File: src/rtl/tx_ts_ctrl_pkg.sv
// Shared PTPv2 definitions for the TX timestamp controller: messageType codes,
// FSM state encoding, FIFO geometry and the two-step entry decode.
package tx_ts_ctrl_pkg;

    localparam logic [3:0] MSG_SYNC        = 4'd0;
    localparam logic [3:0] MSG_DELAY_REQ   = 4'd1;
    localparam logic [3:0] MSG_PDELAY_REQ  = 4'd2;
    localparam logic [3:0] MSG_PDELAY_RESP = 4'd3;

    localparam int unsigned TS_FIFO_DEPTH = 4;
    localparam int unsigned TS_PTR_W      = 2;
    localparam int unsigned TS_CNT_W      = 3;

    localparam int unsigned TS_W      = 80;
    localparam int unsigned FRAC_W    = 16;
    localparam int unsigned MSGTYPE_W = 4;
    localparam int unsigned SEQID_W   = 16;

    typedef enum logic [1:0] {
        ST_IDLE      = 2'd0,
        ST_WAIT_INFO = 2'd1,
        ST_PUSH      = 2'd2,
        ST_WAIT_EOF  = 2'd3
    } tx_ts_state_e;

    // Only event messages (codes 0..3) that are not stamped in-line need a host entry.
    function automatic logic two_step_required(
        input logic       one_step,
        input logic       one_step_from_pkt,
        input logic       is_ptp,
        input logic [3:0] msg_type,
        input logic       two_step_flag
    );
        logic one_step_flag;
        one_step_flag = one_step |
            (one_step_from_pkt & ~two_step_flag &
             ((msg_type == MSG_SYNC) || (msg_type == MSG_PDELAY_RESP)));
        return is_ptp & (msg_type <= MSG_PDELAY_RESP) & ~one_step_flag;
    endfunction

endpackage

File: src/rtl/tx_ts_ctrl_fifo.sv
// tx_ts_fifo: 4-deep show-ahead timestamp FIFO with occupancy count.
// A push into a full FIFO is accepted only when a pop happens in the same cycle.
module tx_ts_fifo
    import tx_ts_ctrl_pkg::*;
#(
    parameter int unsigned WIDTH = 100
) (
    input  logic                tx_clk,
    input  logic                tx_rst,
    input  logic                push_i,
    input  logic                pop_i,
    input  logic [WIDTH-1:0]    data_i,
    output logic [WIDTH-1:0]    data_o,
    output logic                full_o,
    output logic                empty_o,
    output logic [TS_CNT_W-1:0] count_o
);

    logic [WIDTH-1:0]    mem_q [TS_FIFO_DEPTH];
    logic [WIDTH-1:0]    mem_d [TS_FIFO_DEPTH];
    logic [TS_PTR_W-1:0] wr_ptr_q, wr_ptr_d;
    logic [TS_PTR_W-1:0] rd_ptr_q, rd_ptr_d;
    logic [TS_CNT_W-1:0] count_q, count_d;
    logic                push_ok, pop_ok;

    assign empty_o = (count_q == '0);
    assign full_o  = (count_q == TS_CNT_W'(TS_FIFO_DEPTH));

    always_comb begin
        pop_ok   = pop_i & ~empty_o;
        push_ok  = push_i & (~full_o | pop_ok);
        mem_d    = mem_q;
        if (push_ok) begin
            mem_d[wr_ptr_q] = data_i;
        end
        wr_ptr_d = wr_ptr_q + TS_PTR_W'(push_ok);
        rd_ptr_d = rd_ptr_q + TS_PTR_W'(pop_ok);
        count_d  = count_q + TS_CNT_W'(push_ok) - TS_CNT_W'(pop_ok);
    end

    always_ff @(posedge tx_clk or posedge tx_rst) begin
        if (tx_rst) begin
            wr_ptr_q <= '0;
            rd_ptr_q <= '0;
            count_q  <= '0;
        end else begin
            wr_ptr_q <= wr_ptr_d;
            rd_ptr_q <= rd_ptr_d;
            count_q  <= count_d;
        end
    end

    always_ff @(posedge tx_clk) begin
        mem_q <= mem_d;
    end

    // Head is forced to zero when empty so stale storage never reaches the outputs.
    assign data_o  = empty_o ? '0 : mem_q[rd_ptr_q];
    assign count_o = count_q;

endmodule

File: src/rtl/tx_ts_ctrl.sv
// TX PTP timestamp controller: SOF timestamp capture, two-step decode and host FIFO.
// Define TX_TS_FRAC_NS_EN to store and output fractional nanoseconds.
module tx_ts_ctrl
    import tx_ts_ctrl_pkg::*;
(
    input  logic        tx_clk,
    input  logic        tx_rst,
    input  logic        tx_clk_en_i,
    input  logic [31:0] tsu_cfg_i,
    input  logic        get_sfd_done_i,
    input  logic [79:0] sfd_timestamp_i,
    input  logic [15:0] sfd_timestamp_frac_ns_i,
    input  logic        ptp_info_vld_i,
    input  logic        is_ptp_message_i,
    input  logic [3:0]  ptp_messageType_i,
    input  logic [15:0] ptp_flagField_i,
    input  logic [15:0] ptp_sequenceId_i,
    input  logic        eof_i,
    output logic        ts_vld_o,
    input  logic        ts_rdy_i,
    output logic [79:0] ts_data_o,
    output logic [15:0] ts_frac_ns_o,
    output logic [3:0]  ts_msgtype_o,
    output logic [15:0] ts_seqid_o,
    output logic [2:0]  ts_cnt_o,
    output logic [7:0]  ovf_cnt_o,
    output logic        busy_o
);

`ifdef TX_TS_FRAC_NS_EN
    localparam int unsigned ENTRY_W = TS_W + FRAC_W + MSGTYPE_W + SEQID_W;
    logic [FRAC_W-1:0] frac_q, frac_d;
`else
    localparam int unsigned ENTRY_W = TS_W + MSGTYPE_W + SEQID_W;
`endif

    tx_ts_state_e     state_q, state_d;
    logic             sfd_q, sfd_d;
    logic [TS_W-1:0]  ts_q, ts_d;
    logic [3:0]       msgtype_q, msgtype_d;
    logic [15:0]      seqid_q, seqid_d;
    logic [7:0]       ovf_q, ovf_d;
    logic             sof, need_entry, info_take;
    logic             push_req, pop, drop;
    logic             fifo_full, fifo_empty;
    logic [ENTRY_W-1:0] wr_entry, rd_entry;

    assign sof = tx_clk_en_i & get_sfd_done_i & ~sfd_q;
    assign need_entry = two_step_required(tsu_cfg_i[0], tsu_cfg_i[24], is_ptp_message_i,
                                          ptp_messageType_i, ptp_flagField_i[9]);

    always_ff @(posedge tx_clk or posedge tx_rst) begin
        if (tx_rst) begin
            state_q   <= ST_IDLE;
            sfd_q     <= 1'b0;
            ts_q      <= '0;
            msgtype_q <= '0;
            seqid_q   <= '0;
            ovf_q     <= '0;
`ifdef TX_TS_FRAC_NS_EN
            frac_q    <= '0;
`endif
        end else begin
            state_q   <= state_d;
            sfd_q     <= sfd_d;
            ts_q      <= ts_d;
            msgtype_q <= msgtype_d;
            seqid_q   <= seqid_d;
            ovf_q     <= ovf_d;
`ifdef TX_TS_FRAC_NS_EN
            frac_q    <= frac_d;
`endif
        end
    end

    // A new SOF overrides every state, abandoning any frame still in progress.
    always_comb begin
        state_d = state_q;
        if (sof) begin
            state_d = ST_WAIT_INFO;
        end else if (tx_clk_en_i) begin
            unique case (state_q)
                ST_IDLE:      state_d = ST_IDLE;
                ST_WAIT_INFO: begin
                    if (ptp_info_vld_i) begin
                        state_d = need_entry ? ST_PUSH : ST_WAIT_EOF;
                    end else if (eof_i) begin
                        state_d = ST_IDLE;
                    end
                end
                ST_PUSH:      state_d = ST_WAIT_EOF;
                ST_WAIT_EOF:  if (eof_i) state_d = ST_IDLE;
                default:      state_d = ST_IDLE;
            endcase
        end
    end

    always_comb begin
        sfd_d     = tx_clk_en_i ? get_sfd_done_i : sfd_q;
        ts_d      = sof ? sfd_timestamp_i : ts_q;
        info_take = tx_clk_en_i & ~sof & (state_q == ST_WAIT_INFO) & ptp_info_vld_i;
        msgtype_d = info_take ? ptp_messageType_i : msgtype_q;
        seqid_d   = info_take ? ptp_sequenceId_i : seqid_q;
`ifdef TX_TS_FRAC_NS_EN
        frac_d    = sof ? sfd_timestamp_frac_ns_i : frac_q;
`endif
        push_req  = tx_clk_en_i & ~sof & (state_q == ST_PUSH);
        pop       = tx_clk_en_i & ts_rdy_i & ~fifo_empty;
        drop      = push_req & fifo_full & ~pop;
        ovf_d     = ovf_q;
        if (drop && (ovf_q != 8'hFF)) begin
            ovf_d = ovf_q + 8'd1;
        end
    end

`ifdef TX_TS_FRAC_NS_EN
    assign wr_entry = {ts_q, frac_q, msgtype_q, seqid_q};
    assign {ts_data_o, ts_frac_ns_o, ts_msgtype_o, ts_seqid_o} = rd_entry;
    logic unused_inputs;
    assign unused_inputs = ^{tsu_cfg_i[31:25], tsu_cfg_i[23:1],
                             ptp_flagField_i[15:10], ptp_flagField_i[8:0]};
`else
    assign wr_entry = {ts_q, msgtype_q, seqid_q};
    assign {ts_data_o, ts_msgtype_o, ts_seqid_o} = rd_entry;
    assign ts_frac_ns_o = '0;
    logic unused_inputs;
    assign unused_inputs = ^{tsu_cfg_i[31:25], tsu_cfg_i[23:1],
                             ptp_flagField_i[15:10], ptp_flagField_i[8:0],
                             sfd_timestamp_frac_ns_i};
`endif

    tx_ts_fifo #(
        .WIDTH (ENTRY_W)
    ) u_fifo (
        .tx_clk  (tx_clk),
        .tx_rst  (tx_rst),
        .push_i  (push_req),
        .pop_i   (pop),
        .data_i  (wr_entry),
        .data_o  (rd_entry),
        .full_o  (fifo_full),
        .empty_o (fifo_empty),
        .count_o (ts_cnt_o)
    );

    assign ts_vld_o  = ~fifo_empty;
    assign ovf_cnt_o = ovf_q;
    assign busy_o    = (state_q != ST_IDLE);

endmodule

File: config.mk
export PLATFORM = ihp-sg13g2
export DESIGN_NAME = tx_ts_ctrl
export DESIGN_NICKNAME = d
export VERILOG_FILES = /design/src/rtl/tx_ts_ctrl_pkg.sv /design/src/rtl/tx_ts_ctrl_fifo.sv /design/src/rtl/tx_ts_ctrl.sv
export SDC_FILE = /design/constraint.sdc
export NUM_CORES = 1
export LEC_CHECK = 0
export ABC_AREA = 1
export ABC_CLOCK_PERIOD_IN_PS = 5150
export BUFFER_PORTS_ARGS = -buffer_cell sg13g2_buf_2
export CAP_MARGIN = 20
export CORE_UTILIZATION = 55
export DETAILED_ROUTE_END_ITERATION = 8
export PLACE_DENSITY = 0.88
export SETUP_SLACK_MARGIN = 0.4
export SLEW_MARGIN = 20
export SYNTH_ARGS = -nofsm -noshare
export SYNTH_HDL_FRONTEND = slang
export SYNTH_SLANG_ARGS = --single-unit
File: constraint.sdc
create_clock -name tx_clk -period 5.15 [get_ports tx_clk]
set_input_delay 0.2575 -clock tx_clk [delete_from_list [all_inputs] [get_ports tx_clk]]
set_output_delay 0.2575 -clock tx_clk [all_outputs]
set_load 0.02 [all_outputs]
==> impl_summary.log, run 1 <==
INFO  metric run_status = complete, but fails checks
INFO  metric violations = fanout limit
INFO  metric synthCells = just over 3k
INFO  metric final_max_slew_viol_count = 0
INFO  metric grt_max_degree = 17
INFO  metric final_min_period_over_clock_period = 52.32%
INFO  metric totalPowerFinal = approximately 0.017 W
INFO  metric post_cts.repair.setup_buffers = 0
INFO  metric worst_hold_path.num_cells = 3
INFO  metric final_area = 0.05749 sq mm
INFO  metric numPortBuffers = 223
INFO  metric cts_repair_resize_count = 0
INFO  metric cp_data_required_time = 4.89 ns
INFO  metric tap_cells = 0
INFO  metric die_w = roughly 330 um
INFO  metric finalNetCount = 3969
INFO  metric placementRows = 78
INFO  metric finalWorstPathRequiredPeriod = about 2.7 ns
INFO  metric timing.reg2reg.worst_path_depth = 14
INFO  metric netlist_area = between 0.04 and 0.05 sq mm
INFO  metric core_region_area = 0.08774 sq mm
INFO  metric finish.utilization = 65.52%
INFO  metric die-area = 0.1109 sq mm
INFO  metric synth-seq-cells = about 520
INFO  metric power.density = 294.1 mW/mm^2
INFO  metric power.switching_fraction = between 20% and 30%
INFO  metric postSynthAreaPerCell = 16.15 sq um
INFO  metric postPlaceCellArea = ~0.052 sq mm
INFO  metric cts_max_path_buffers = 3
INFO  metric post_synth_num_cell_types = 27
INFO  metric finalHoldViolCount = 0
INFO  metric cap_viol_max_count = 0
INFO  metric slew_headroom = between 70% and 80%
INFO  metric clk_transition_reported_paths = 0.02 ns
INFO  metric finalSetupTns = 0 ns
INFO  metric io-pin-count = about 300
INFO  metric cts_tree = done
INFO  metric final_antenna_net_count = 0
INFO  metric routed_wire_length_per_instance = around 27 um
INFO  metric drt-metal2-wl = 51.90 mm
INFO  metric wl_metal3 = 42.71 mm
INFO  metric drc = 0
INFO  metric ys_seq_area_share = 51.93%
INFO  metric netSwitchingPower = 0.004981 W
INFO  metric post_route_cells_drive_above_1_share = 9.919%
INFO  metric worst-slew-pin-transition = 0.6669 ns
INFO  metric worst_clock_skew = 0.03252 ns
INFO  metric static-leakage-power = between 2000 and 2500 nW
INFO  metric place_congestion = 0.5063
INFO  metric maxClockFrequency = 371.1 MHz
INFO  metric timing.critical_path.to_type = primary output
INFO  metric route.metal4.wl = 7.204 mm
INFO  metric area_delta_synth_final = 17.65%
INFO  metric drt_pre_antenna_iters = 5
INFO  metric dp_hpwl = 74.32 mm
INFO  metric drv_fanout = 1
INFO  metric power_frac_comb = 28.1%
INFO  metric htree_levels = 4
INFO  metric rr_startpoint = sfd_q
INFO  metric via_count_of_the_first_global_routing_pass = 23.01k
INFO  metric clock_latency_late_sink = between 0.3 and 0.4 ns
INFO  metric layout.cells.most_common_list = 775 x sg13g2_nand2_1, 518 x sg13g2_dfrbpq_1, 410 x sg13g2_buf_1
INFO  metric hp-class = input pin to flip-flop
INFO  metric hold_path_end = sfd_q
INFO  metric clkPwrFrac = 23.7%
INFO  metric grt_util_all_layers = 11.75%
INFO  metric startpoint_type_of_the_worst_setup_path = flip-flop
INFO  metric seq_power_share = 48.1%
INFO  metric clock-sinks = 518
INFO  metric hold_startpoint = get_sfd_done_i
INFO  metric power_report.internal_total = around 0.012 W
INFO  metric grtUsagemetal4 = less than 1%
INFO  metric initial_core_util = 55.69%
INFO  metric global_route.overflow_total = 0
INFO  metric setup_viol_count_final = 0
INFO  metric postCtsHoldBufs = 0
INFO  metric diodes = 0
INFO  metric drt_iter0_drc = 1708
INFO  metric grt_first_pass_wirelength = 157.2 mm
INFO  metric whs = 0.1105 ns
INFO  metric globalRoutemetal3Util = 17.80%
INFO  metric mostFrequentLayoutCell = sg13g2_nand2_1
INFO  metric worstReg2RegEnd = u_fifo.mem_q[57]
INFO  metric vias_per_cell = roughly 6.1
INFO  metric worst-r2r-setup-slack = 2.52 ns
INFO  metric grt_antenna_before_repair = 0
INFO  metric vias = 23.15k
INFO  metric cts_inserted_buffers = 82
INFO  metric root_buffer = sg13g2_buf_16
INFO  metric top_usage_layer = Metal2
INFO  metric wl = 101.9 mm
INFO  metric timing_worst_setup_path_type = flip-flop to primary output
INFO  metric setup_repair_after_global_routing_missed_its_margin = false
INFO  metric crit_fanout = 8
INFO  metric vdd.ir_drop.worst = 5239 uV
INFO  metric gr-usage-metal2 = roughly 30%
INFO  metric crit_arrival = roughly 2.4 ns
INFO  metric die_y = 333.1 um
INFO  metric synth.yosys.warnings = 1
[worst max-delay path, stage by stage (launching register included)]
cell and delay, ns:
sg13g2_dfrbpq_1 0.25, sg13g2_inv_1 0.21, sg13g2_buf_1 0.25, sg13g2_buf_1 0.22, sg13g2_buf_1 0.20, sg13g2_buf_1 0.18, sg13g2_buf_1 0.19, sg13g2_buf_1 0.19
sg13g2_a21oi_1 0.11, sg13g2_o21ai_1 0.06, sg13g2_a21oi_1 0.10, sg13g2_buf_2 0.12
[registers in the layout, summed over array words and instances (netlist names)]
signal / flops
u_fifo.mem_q: 400
ts_q: 80
seqid_q: 16
ovf_cnt_o: 8
msgtype_q: 4
u_fifo.count_o: 3
state_q: 2
u_fifo.rd_ptr_q: 2
u_fifo.wr_ptr_q: 2
sfd_q: 1
[stage by stage]
stage	std cells	setup slack, ns
6_report	3811	2.455
5_1_grt	3811	2.124
4_1_cts	3775	2.370
3_5_place_dp	3677	2.390
3_3_place_gp	3677	2.428
2_1_floorplan	3439	2.663
[logic make-up (layout without fill, tap and decap cells)]
family	count (synthesis)	count (layout)	synth area share, %
buffers and inverters	517	889	10.34
and+or+nand+nor	1567	1567	27.88
AOI/OAI and AO/OA	309	309	5.748
DFF	518	518	51.93
muxes	100	100	3.713
xor gates and xnor gates	12	12	0.3565
other	2	416	0.02970
[final cells by class]
type,instances,area [sq um]
clock buffer,97,4400
clock inverter,1,7.258
fill,4054,30260
inverter,121,665.9
multi-input combinational,1988,18420
sequential,518,25380
tie,416,3019
timing repair buffer,670,5601
[power groups by stage]
stage                     Clock (W)  Sequential, W  Combinational (W)
after global placement            0        0.00810            0.00449
after CTS                   0.00402        0.00813            0.00472
final                       0.00401        0.00814            0.00476
after floorplan                   0        0.00782            0.00333
after global routing        0.00418        0.00825            0.00527
after detailed placement          0        0.00815            0.00464
[cells in the mapped netlist]
cell type          n  area, sq um
sg13g2_a21oi_2     1        14.52
sg13g2_buf_2      10        90.72
sg13g2_inv_2       1        7.258
sg13g2_inv_1     119        647.7
sg13g2_nand3_1   117         1061
sg13g2_nor2_1      9        65.32
sg13g2_nor3_1      4        36.29
sg13g2_xnor2_1     9        130.6
sg13g2_nand2_1   775         5625
sg13g2_buf_4      39        566.1
sg13g2_xor2_1      3        43.55
sg13g2_dfrbpq_1  518        25380
sg13g2_buf_16     19        861.8
sg13g2_nor4_1      2        21.77
sg13g2_buf_8      30        707.6
sg13g2_mux2_1    100         1814
sg13g2_o21ai_1   104        943.5
sg13g2_nand2_2    52        566.1
sg13g2_nor2b_1     1        9.072
sg13g2_nor2_2      1        10.89
sg13g2_tielo       1        7.258
sg13g2_buf_1     298         2163
sg13g2_nand2b_1  204         1851
sg13g2_inv_4       1        10.89
sg13g2_nand4_1   402         4376
sg13g2_tiehi       1        7.258
sg13g2_a21oi_1   204         1851
[how the worst max path moves through the flow]
stage / start / to / slack, ns
after floorplan: tx_rst / msgtype_q[0] / 2.66
after global placement: tx_clk_en_i / u_fifo.mem_q[157] / 2.43
after detailed placement: tx_clk_en_i / u_fifo.mem_q[57] / 2.39
after CTS: u_fifo.rd_ptr_q[0] / ts_data_o[38] / 2.37
after global routing: u_fifo.rd_ptr_q[0] / ts_data_o[38] / 2.12
final: u_fifo.rd_ptr_q[0] / ts_data_o[38] / 2.46
[layer usage]
layer,share of wire [%],vias up
Metal2,51,10440
Metal4,7.1,9
Metal5,0.049,-
Metal1,-,11670
Metal3,42,1034
No activity file was read; power rests on OpenSTA's default activity.
==> inputs of run 2 (changes only) <==
- ABC_CLOCK_PERIOD_IN_PS: 5150 -> 2800
- clock period: 5.15 -> 2.8 ns (I/O delays scaled with it)
==> run 2 against run 1 <==
Effect of this change: largest cell class unchanged; routed wire length is 7.2% higher; power is 86% higher; setup slack worse by 1.8 ns; largest power group unchanged; combinational power is 90% higher; the flow still finishes with violations (fanout limit); register-to-register slack worse by 1.8 ns; utilization is 1.6 points higher; sequential share of layout area is 1.0 points lower; non-clock buffer count is 90 higher; cell area is 2.4% higher; highest routed layer unchanged; flip-flop and latch count stayed put.
==> impl_summary.log, run 2 (synthesis results as in run 1) <==
INFO  metric run_status = complete, but fails checks
INFO  metric violations = fanout limit
INFO  metric place_congestion = 0.5093 (+0.59%)
INFO  metric finalNetCount = 4059 (+2.3%)
INFO  metric core_region_area = 0.08774 sq mm (unchanged)
INFO  metric cts_inserted_buffers = 82 (unchanged)
INFO  metric totalPowerFinal = 0.03143 W (+86%)
INFO  metric cts_tree = done
INFO  metric reg.largest.list = u_fifo.mem_q (400), ts_q (80), seqid_q (16)
INFO  metric drt_pre_antenna_iters = 7 (+2)
INFO  metric wl = 109.2 mm (+7.2%)
INFO  metric dp_hpwl = 75.24 mm (+1.2%)
INFO  metric worst-slew-pin-transition = 0.6437 ns (-0.02320 ns)
INFO  metric static-leakage-power = 2263 nW (-1.7%)
INFO  metric power.density = 534.0 mW/mm^2 (+82%)
INFO  metric vias = 24.21k (+4.6%)
INFO  metric diodes = 0 (unchanged)
INFO  metric layout.cells.most_common_list = 775 x sg13g2_nand2_1, 518 x sg13g2_dfrbpq_1, 412 x sg13g2_buf_1
INFO  metric final_min_period_over_clock_period = 76.15%
INFO  metric grt_util_all_layers = 12.63% (+0.89 points)
INFO  metric clock_latency_late_sink = 0.33 ns (-0.02 ns)
INFO  metric htree_levels = 4 (unchanged)
INFO  metric grt_max_degree = 17 (unchanged)
INFO  metric cp_common_cell = sg13g2_buf_1
INFO  metric die_y = 333.1 um (unchanged)
INFO  metric crit_path_cell_trace = dlygate4sd3_1 > buf_2 > inv_4 > a21oi_2 > nand3_1 > nor2_2 > buf_2 > buf_1 > buf_1 > buf_1 > buf_1 > buf_1 > nand4_1 > nand2_1
INFO  metric fillerInstances = 3841 (-5.3%)
INFO  metric tap_cells = 0 (unchanged)
INFO  metric cap_viol_max_count = 0 (unchanged)
INFO  metric timing.critical_path.to_type = flip-flop
INFO  metric hp-class = input pin to flip-flop
INFO  metric via_count_of_the_first_global_routing_pass = 23.55k (+2.4%)
INFO  metric crit_arrival = 2.34 ns (-0.10 ns)
INFO  metric route.metal4.wl = 9.796 mm (+36%)
INFO  metric die-area = 0.1109 sq mm (unchanged)
INFO  metric vdd.ir_drop.worst = 16970 uV (+220%)
INFO  metric cts_repair_resize_count = 0 (unchanged)
INFO  metric global_route.overflow_total = 0 (unchanged)
INFO  metric slowest_delay = 0.35 ns (+0.10 ns)
INFO  metric setup_slack_after_layout = 0.6679 ns (-1.788 ns)
INFO  metric placementRows = 78 (unchanged)
INFO  metric clock-sinks = 518 (unchanged)
INFO  metric startpoint_type_of_the_worst_setup_path = input pin
INFO  metric post_route_cells_drive_above_1_share = 10.18% (+0.26 points)
INFO  metric slew_headroom = 74.33% (+0.93 points)
INFO  metric cp_data_required_time = 3.01 ns (-1.88 ns)
INFO  metric placement.setup.worst_slack = 0.6039 ns (-1.786 ns)
INFO  metric cts_max_path_buffers = 3 (unchanged)
INFO  metric setup_repair_after_global_routing_missed_its_margin = false
INFO  metric io-pin-count = 301 (unchanged)
INFO  metric root_buffer = sg13g2_buf_16
INFO  metric register_bank_with_the_most_flops = u_fifo.mem_q
INFO  metric finalHoldViolCount = 0 (unchanged)
INFO  metric setup_viol_count_final = 0 (unchanged)
INFO  metric numPortBuffers = 223 (unchanged)
INFO  metric mostFrequentLayoutCell = sg13g2_nand2_1
INFO  metric final_max_slew_viol_count = 0 (unchanged)
INFO  metric drt_iter0_drc = 2140 (+25%)
INFO  metric critical_path.slowest_cell = sg13g2_dlygate4sd3_1
INFO  metric vias_per_cell = 6.206 (+2.2%)
INFO  metric grt_antenna_before_repair = 0 (unchanged)
INFO  metric drv_fanout = 1 (unchanged)
INFO  metric die_w = 333.1 um (unchanged)
INFO  metric clk_transition_reported_paths = 0.02 ns (about the same)
INFO  metric initial_core_util = 55.69% (unchanged)
INFO  metric maxClockFrequency = 469.0 MHz
INFO  metric wl_metal3 = 44.22 mm (+3.5%)
INFO  metric routed_wire_length_per_instance = 27.98 um (+4.7%)
INFO  metric timing_worst_setup_path_type = input pin to flip-flop
INFO  metric drt-metal2-wl = 55.12 mm (+6.2%)
INFO  metric drc = 0 (unchanged)
INFO  metric finalSetupTns = 0 ns (unchanged)
INFO  metric finalWorstPathRequiredPeriod = 2.132 ns
INFO  metric worst_clock_skew = 0.01089 ns (-0.02163 ns)
INFO  metric largest_reg_flops = 400 (unchanged)
INFO  metric grt_first_pass_wirelength = 167.9 mm (+6.8%)
INFO  metric area_delta_synth_final = 20.43%
INFO  metric final_antenna_net_count = 0 (unchanged)
INFO  metric crit_fanout = 8 (unchanged)
==> run 2: per-layer routing <==
layer	vias to the layer above	track usage [%]	part of all wire (%)
Metal3	1384	18.16	41
Metal2	10970	32.53	50
Metal1	11850	-	-
Metal5	-	0	0.031
Metal4	8	1.424	9.0
==> run 2: final timing paths <==
path | slack (ns) | depth (start not counted) | to | start
max reg2reg | 0.72 | 12 | u_fifo.mem_q[386] | sfd_q
min reg2reg | 0.28 | 1 | u_fifo.rd_ptr_q[1] | u_fifo.rd_ptr_q[1]
min in group asynchronous | 0.33 | 3 | ts_q[9] | tx_rst
max | 0.67 | 14 | u_fifo.mem_q[386] | tx_clk_en_i
max in group asynchronous | 1.77 | 5 | u_fifo.count_o[1] | tx_rst
min | 0.11 | 4 | state_q[1] | eof_i
==> run 2: final cells by class <==
type	instances	area [sq um]	area share, %
flip-flops and latches	518	25380	43.12
multi-input cells	1988	18420	31.30
repair buffers	760	6962	11.83
clock buffers	97	4400	7.476
tie cells	416	3019	5.130
inverters	121	665.9	1.131
clock inverters	1	7.258	0.01233
==> run 2: through the flow <==
step	util, %	area (sq um)	cells	hold slack (ns)
2_1_floorplan	-	51870	3439	0.2394
3_3_place_gp	60.07	52710	3696	0.2694
3_5_place_dp	60.07	52710	3696	0.2755
4_1_cts	67.05	58830	3899	0.01132
5_1_grt	67.07	58850	3901	0.07193
6_report	67.07	58850	3901	0.1062
==> run 2: worst max-delay path: cells and delay by family <==
kind            cells  cell delay, ns
simple gates        4            0.55
compound gates      1            0.08
buf+inv             9            1.57
==> run 2: where the power goes <==
group | switching (W) | internal, W
Clock | 0.00236 | 0.00502
Sequential | 0.00124 | 0.0138
Combinational | 0.00579 | 0.00325
==> run 2: timing repair <==
item	4_1_cts	5_1_grt
hold endpoints to repair	102	0
endpoints found under the setup margin	0	2
hold buffers	105	0
setup buffers	0	2
==> inputs of run 3 (changes only) <==
- ABC_CLOCK_PERIOD_IN_PS: 2800 -> 2230
- clock period: 2.8 -> 2.23 ns (I/O delays scaled with it)
==> run 3 against run 2 <==
Effect of this change: the run still ends with fanout limit unresolved; non-clock buffer count up 33; hold slack worse by 0.0074 ns; sequential share of layout area decreased by 0.39 points; cell area increased by 0.93%; sequential power grew 26%; routed wire length rose by 4.1%; clock power increased by 26%; setup slack got worse by 0.29 ns; critical path type unchanged; critical endpoint is now u_fifo.mem_q[12]; highest routed layer unchanged.
==> impl_summary.log, run 3 (synthesis results as in run 1) <==
INFO  metric worst-slew-pin-transition = 0.5139 ns (-0.1298 ns)
INFO  metric slowest_delay = 0.37 ns (+0.02 ns)
INFO  metric drt_iter0_drc = 2057 (-3.9%)
INFO  metric drt_pre_antenna_iters = 5 (-2)
INFO  metric worst-r2r-setup-slack = 0.43 ns (-0.29 ns)
INFO  metric final_max_slew_viol_count = 0 (unchanged)
INFO  metric setup_viol_count_final = 0 (unchanged)
INFO  metric cp_num_buf_inv = 8 (-1)
INFO  metric multi_input_comb_area = 0.01842 sq mm (unchanged)
INFO  metric via_count_of_the_first_global_routing_pass = 24.03k (+2.0%)
INFO  metric clkPwrFrac = 23.3% (-0.2 points)
INFO  metric vdd.ir_drop.worst = 46590 uV (+170%)
INFO  metric timing.critical_path.to_type = flip-flop
INFO  metric die_w = 333.1 um (unchanged)
INFO  metric mostFrequentLayoutCell = sg13g2_nand2_1
INFO  metric global_route.overflow_total = 0 (unchanged)
INFO  metric cts_max_path_buffers = 3 (unchanged)
INFO  metric finalHoldViolCount = 0 (unchanged)
INFO  metric area_delta_synth_final = 21.55%
INFO  metric diodes = 0 (unchanged)
INFO  metric power_frac_comb = 29.3% (+0.5 points)
INFO  metric run_status = complete, but fails checks
INFO  metric cp_data_required_time = 2.49 ns (-0.52 ns)
INFO  metric startpoint_type_of_the_worst_setup_path = input pin
INFO  metric crit_fanout = 8 (unchanged)
INFO  metric drt-metal2-wl = 58.60 mm (+6.3%)
INFO  metric core_region_area = 0.08774 sq mm (unchanged)
INFO  metric finalNetCount = 4092 (+0.81%)
INFO  metric clock-sinks = 518 (unchanged)
INFO  metric layout.cells.most_common_list = 775 x sg13g2_nand2_1, 517 x sg13g2_dfrbpq_1, 402 x sg13g2_nand4_1
INFO  metric dp_hpwl = 76.36 mm (+1.5%)
INFO  metric routed_wire_length_per_instance = 28.89 um (+3.2%)
INFO  metric die-area = 0.1109 sq mm (unchanged)
INFO  metric wl = 113.7 mm (+4.1%)
INFO  metric rr_startpoint = sfd_q
INFO  metric cp_common_cell = sg13g2_buf_1
INFO  metric clk_transition_reported_paths = 0.02 ns (about the same)
INFO  metric drc = 0 (unchanged)
INFO  metric reg.largest.list = u_fifo.mem_q (400), ts_q (80), seqid_q (16)
INFO  metric register_bank_with_the_most_flops = u_fifo.mem_q
INFO  metric setup_repair_after_global_routing_missed_its_margin = true
INFO  metric finalWorstPathRequiredPeriod = ~1.8 ns
INFO  metric cts_tree = done
INFO  metric whs = 0.09880 ns (-0.007361 ns)
INFO  metric crit_arrival = 2.11 ns (-0.23 ns)
INFO  metric vias = 24.59k (+1.6%)
INFO  metric timing_worst_setup_path_type = input pin to flip-flop
INFO  metric seq_power_share = 47.3% (-0.4 points)
INFO  metric power.density = 670.5 mW/mm^2 (+26%)
INFO  metric vias_per_cell = 6.251 (+0.73%)
INFO  metric maxClockFrequency = 540.8 MHz
INFO  metric place_congestion = 0.5150 (+1.1%)
INFO  metric largest_reg_flops = 400 (unchanged)
INFO  metric grt_antenna_before_repair = 0 (unchanged)
INFO  metric cp_top_family = buffers and inverters
INFO  metric die_y = 333.1 um (unchanged)
INFO  metric tap_cells = 0 (unchanged)
INFO  metric fillerInstances = 3829 (-0.31%)
INFO  metric hp-class = input pin to flip-flop
INFO  metric final_antenna_net_count = 0 (unchanged)
INFO  metric route.metal4.wl = 10.10 mm (+3.1%)
INFO  metric sequential_cell_area = 0.02538 sq mm (about the same)
INFO  metric timing.reg2reg.worst_path_depth = 12 (unchanged)
INFO  metric grt_util_all_layers = 13.17% (+0.53 points)
INFO  metric placementRows = 78 (unchanged)
INFO  metric clock_latency_late_sink = 0.38 ns (+0.05 ns)
INFO  metric cts_inserted_buffers = 82 (unchanged)
INFO  metric post_route_cells_drive_above_1_share = 11.54% (+1.4 points)
INFO  metric grt_first_pass_wirelength = 174.1 mm (+3.7%)
INFO  metric drv_fanout = 1 (unchanged)
INFO  metric io-pin-count = 301 (unchanged)
INFO  metric netSwitchingPower = 0.01195 W (+27%)
INFO  metric routed.top_layer = Metal5
INFO  metric final_min_period_over_clock_period = 82.93%
INFO  metric finalSetupTns = 0 ns (unchanged)
INFO  metric power.switching_fraction = 30.00% (+0.099 points)
INFO  metric worst_clock_skew = 0.08089 ns (+0.07000 ns)
INFO  metric slew_headroom = 79.51% (+5.2 points)
INFO  metric crit_path_cell_trace = dlygate4sd3_1 > buf_2 > a21oi_2 > nand3_1 > nor2_2 > buf_1 > buf_8 > buf_2 > buf_1 > buf_1 > buf_1 > nand4_1 > nand2_1
INFO  metric initial_core_util = 55.69% (unchanged)
INFO  metric wl_metal3 = 44.81 mm (+1.3%)
INFO  metric cap_viol_max_count = 0 (unchanged)
INFO  metric htree_levels = 4 (unchanged)
INFO  metric root_buffer = sg13g2_buf_16
INFO  metric hold_startpoint = tx_clk_en_i
INFO  metric hold_path_end = state_q[1]
INFO  metric worstReg2RegEnd = u_fifo.mem_q[12]
INFO  metric worst_hold_path.num_cells = 4 (unchanged)
INFO  metric static-leakage-power = 2243 nW (-0.91%)
INFO  metric critical_path.slowest_cell = sg13g2_dlygate4sd3_1
INFO  metric violations = fanout limit
INFO  metric power_report.internal_total = 0.02788 W (+27%)
INFO  metric grt_max_degree = 17 (unchanged)
INFO  metric numPortBuffers = 223 (unchanged)
[run 3: cell types whose count changed in the layout (fill, tap and decap cells not counted), sizes merged]
cell,change
dlygate4sd3,+4
buf,+29
[run 3: layout make-up]
type	instances	share of cell area [%]
Clock buffer	97	7.408
Clock inverter	1	0.01222
Inverter	121	1.136
Multi-Input combinational cell	1988	31.01
Sequential cell	518	42.73
Tie cell	416	5.083
Timing Repair Buffer	793	12.62
[run 3: per-layer routing]
| layer | global-route usage (%) | up-vias |
|---|---|---|
| Metal2 | 34.48 | 11310 |
| Metal1 | - | 11910 |
| Metal5 | 0 | - |
| Metal3 | 18.53 | 1351 |
| Metal4 | 1.405 | 22 |
[run 3: metrics by stage]
stage                     instance area, sq um  setup slack [ns]  total power, W  cells  utilization, %
after CTS                                59310            0.3940         0.03952   3929           67.59
after detailed placement                 53130            0.3028         0.02991   3724           60.55
after floorplan                          51870            0.8760         0.02574   3439               -
after global placement                   53120            0.3365         0.02944   3723           60.54
after global routing                     59400            0.3895         0.04162   3934           67.69
final                                    59400            0.3808         0.03983   3934           67.69
[run 3: power by group through the flow]
stage / combinational, W / clock [W] / sequential [W]
after floorplan: 0.00770 / 0 / 0.0180
after global placement: 0.0107 / 0 / 0.0187
after detailed placement: 0.0111 / 0 / 0.0188
after CTS: 0.0115 / 0.00927 / 0.0188
after global routing: 0.0128 / 0.00970 / 0.0191
final: 0.0117 / 0.00930 / 0.0189
[run 3: worst max-delay path by stage]
| stage | depth (start not counted) | slack, ns | to | startpoint |
|---|---|---|---|---|
| 5_1_grt | 12 | 0.39 | u_fifo.mem_q[317] | get_sfd_done_i |
| 2_1_floorplan | 1 | 0.88 | msgtype_q[0] | tx_rst |
| 4_1_cts | 9 | 0.39 | ts_data_o[33] | u_fifo.rd_ptr_q[0] |
| 3_3_place_gp | 10 | 0.34 | u_fifo.mem_q[133] | tx_clk_en_i |
| 3_5_place_dp | 10 | 0.30 | u_fifo.mem_q[140] | tx_clk_en_i |
| 6_report | 13 | 0.38 | u_fifo.mem_q[12] | get_sfd_done_i |
[run 3: worst min-delay path, cell delays in order]
cell and delay [ns]:
sg13g2_buf_2 0.10, sg13g2_inv_4 0.04, sg13g2_nand2_1 0.05, sg13g2_nand3_1 0.04
[run 3: timing repair]
item	CTS	global route
hold endpoints to repair	102	5
setup endpoints to repair	124	49
pin swaps	1	1
setup buffers	2	1
gates resized for setup	13	8
hold buffers	105	4
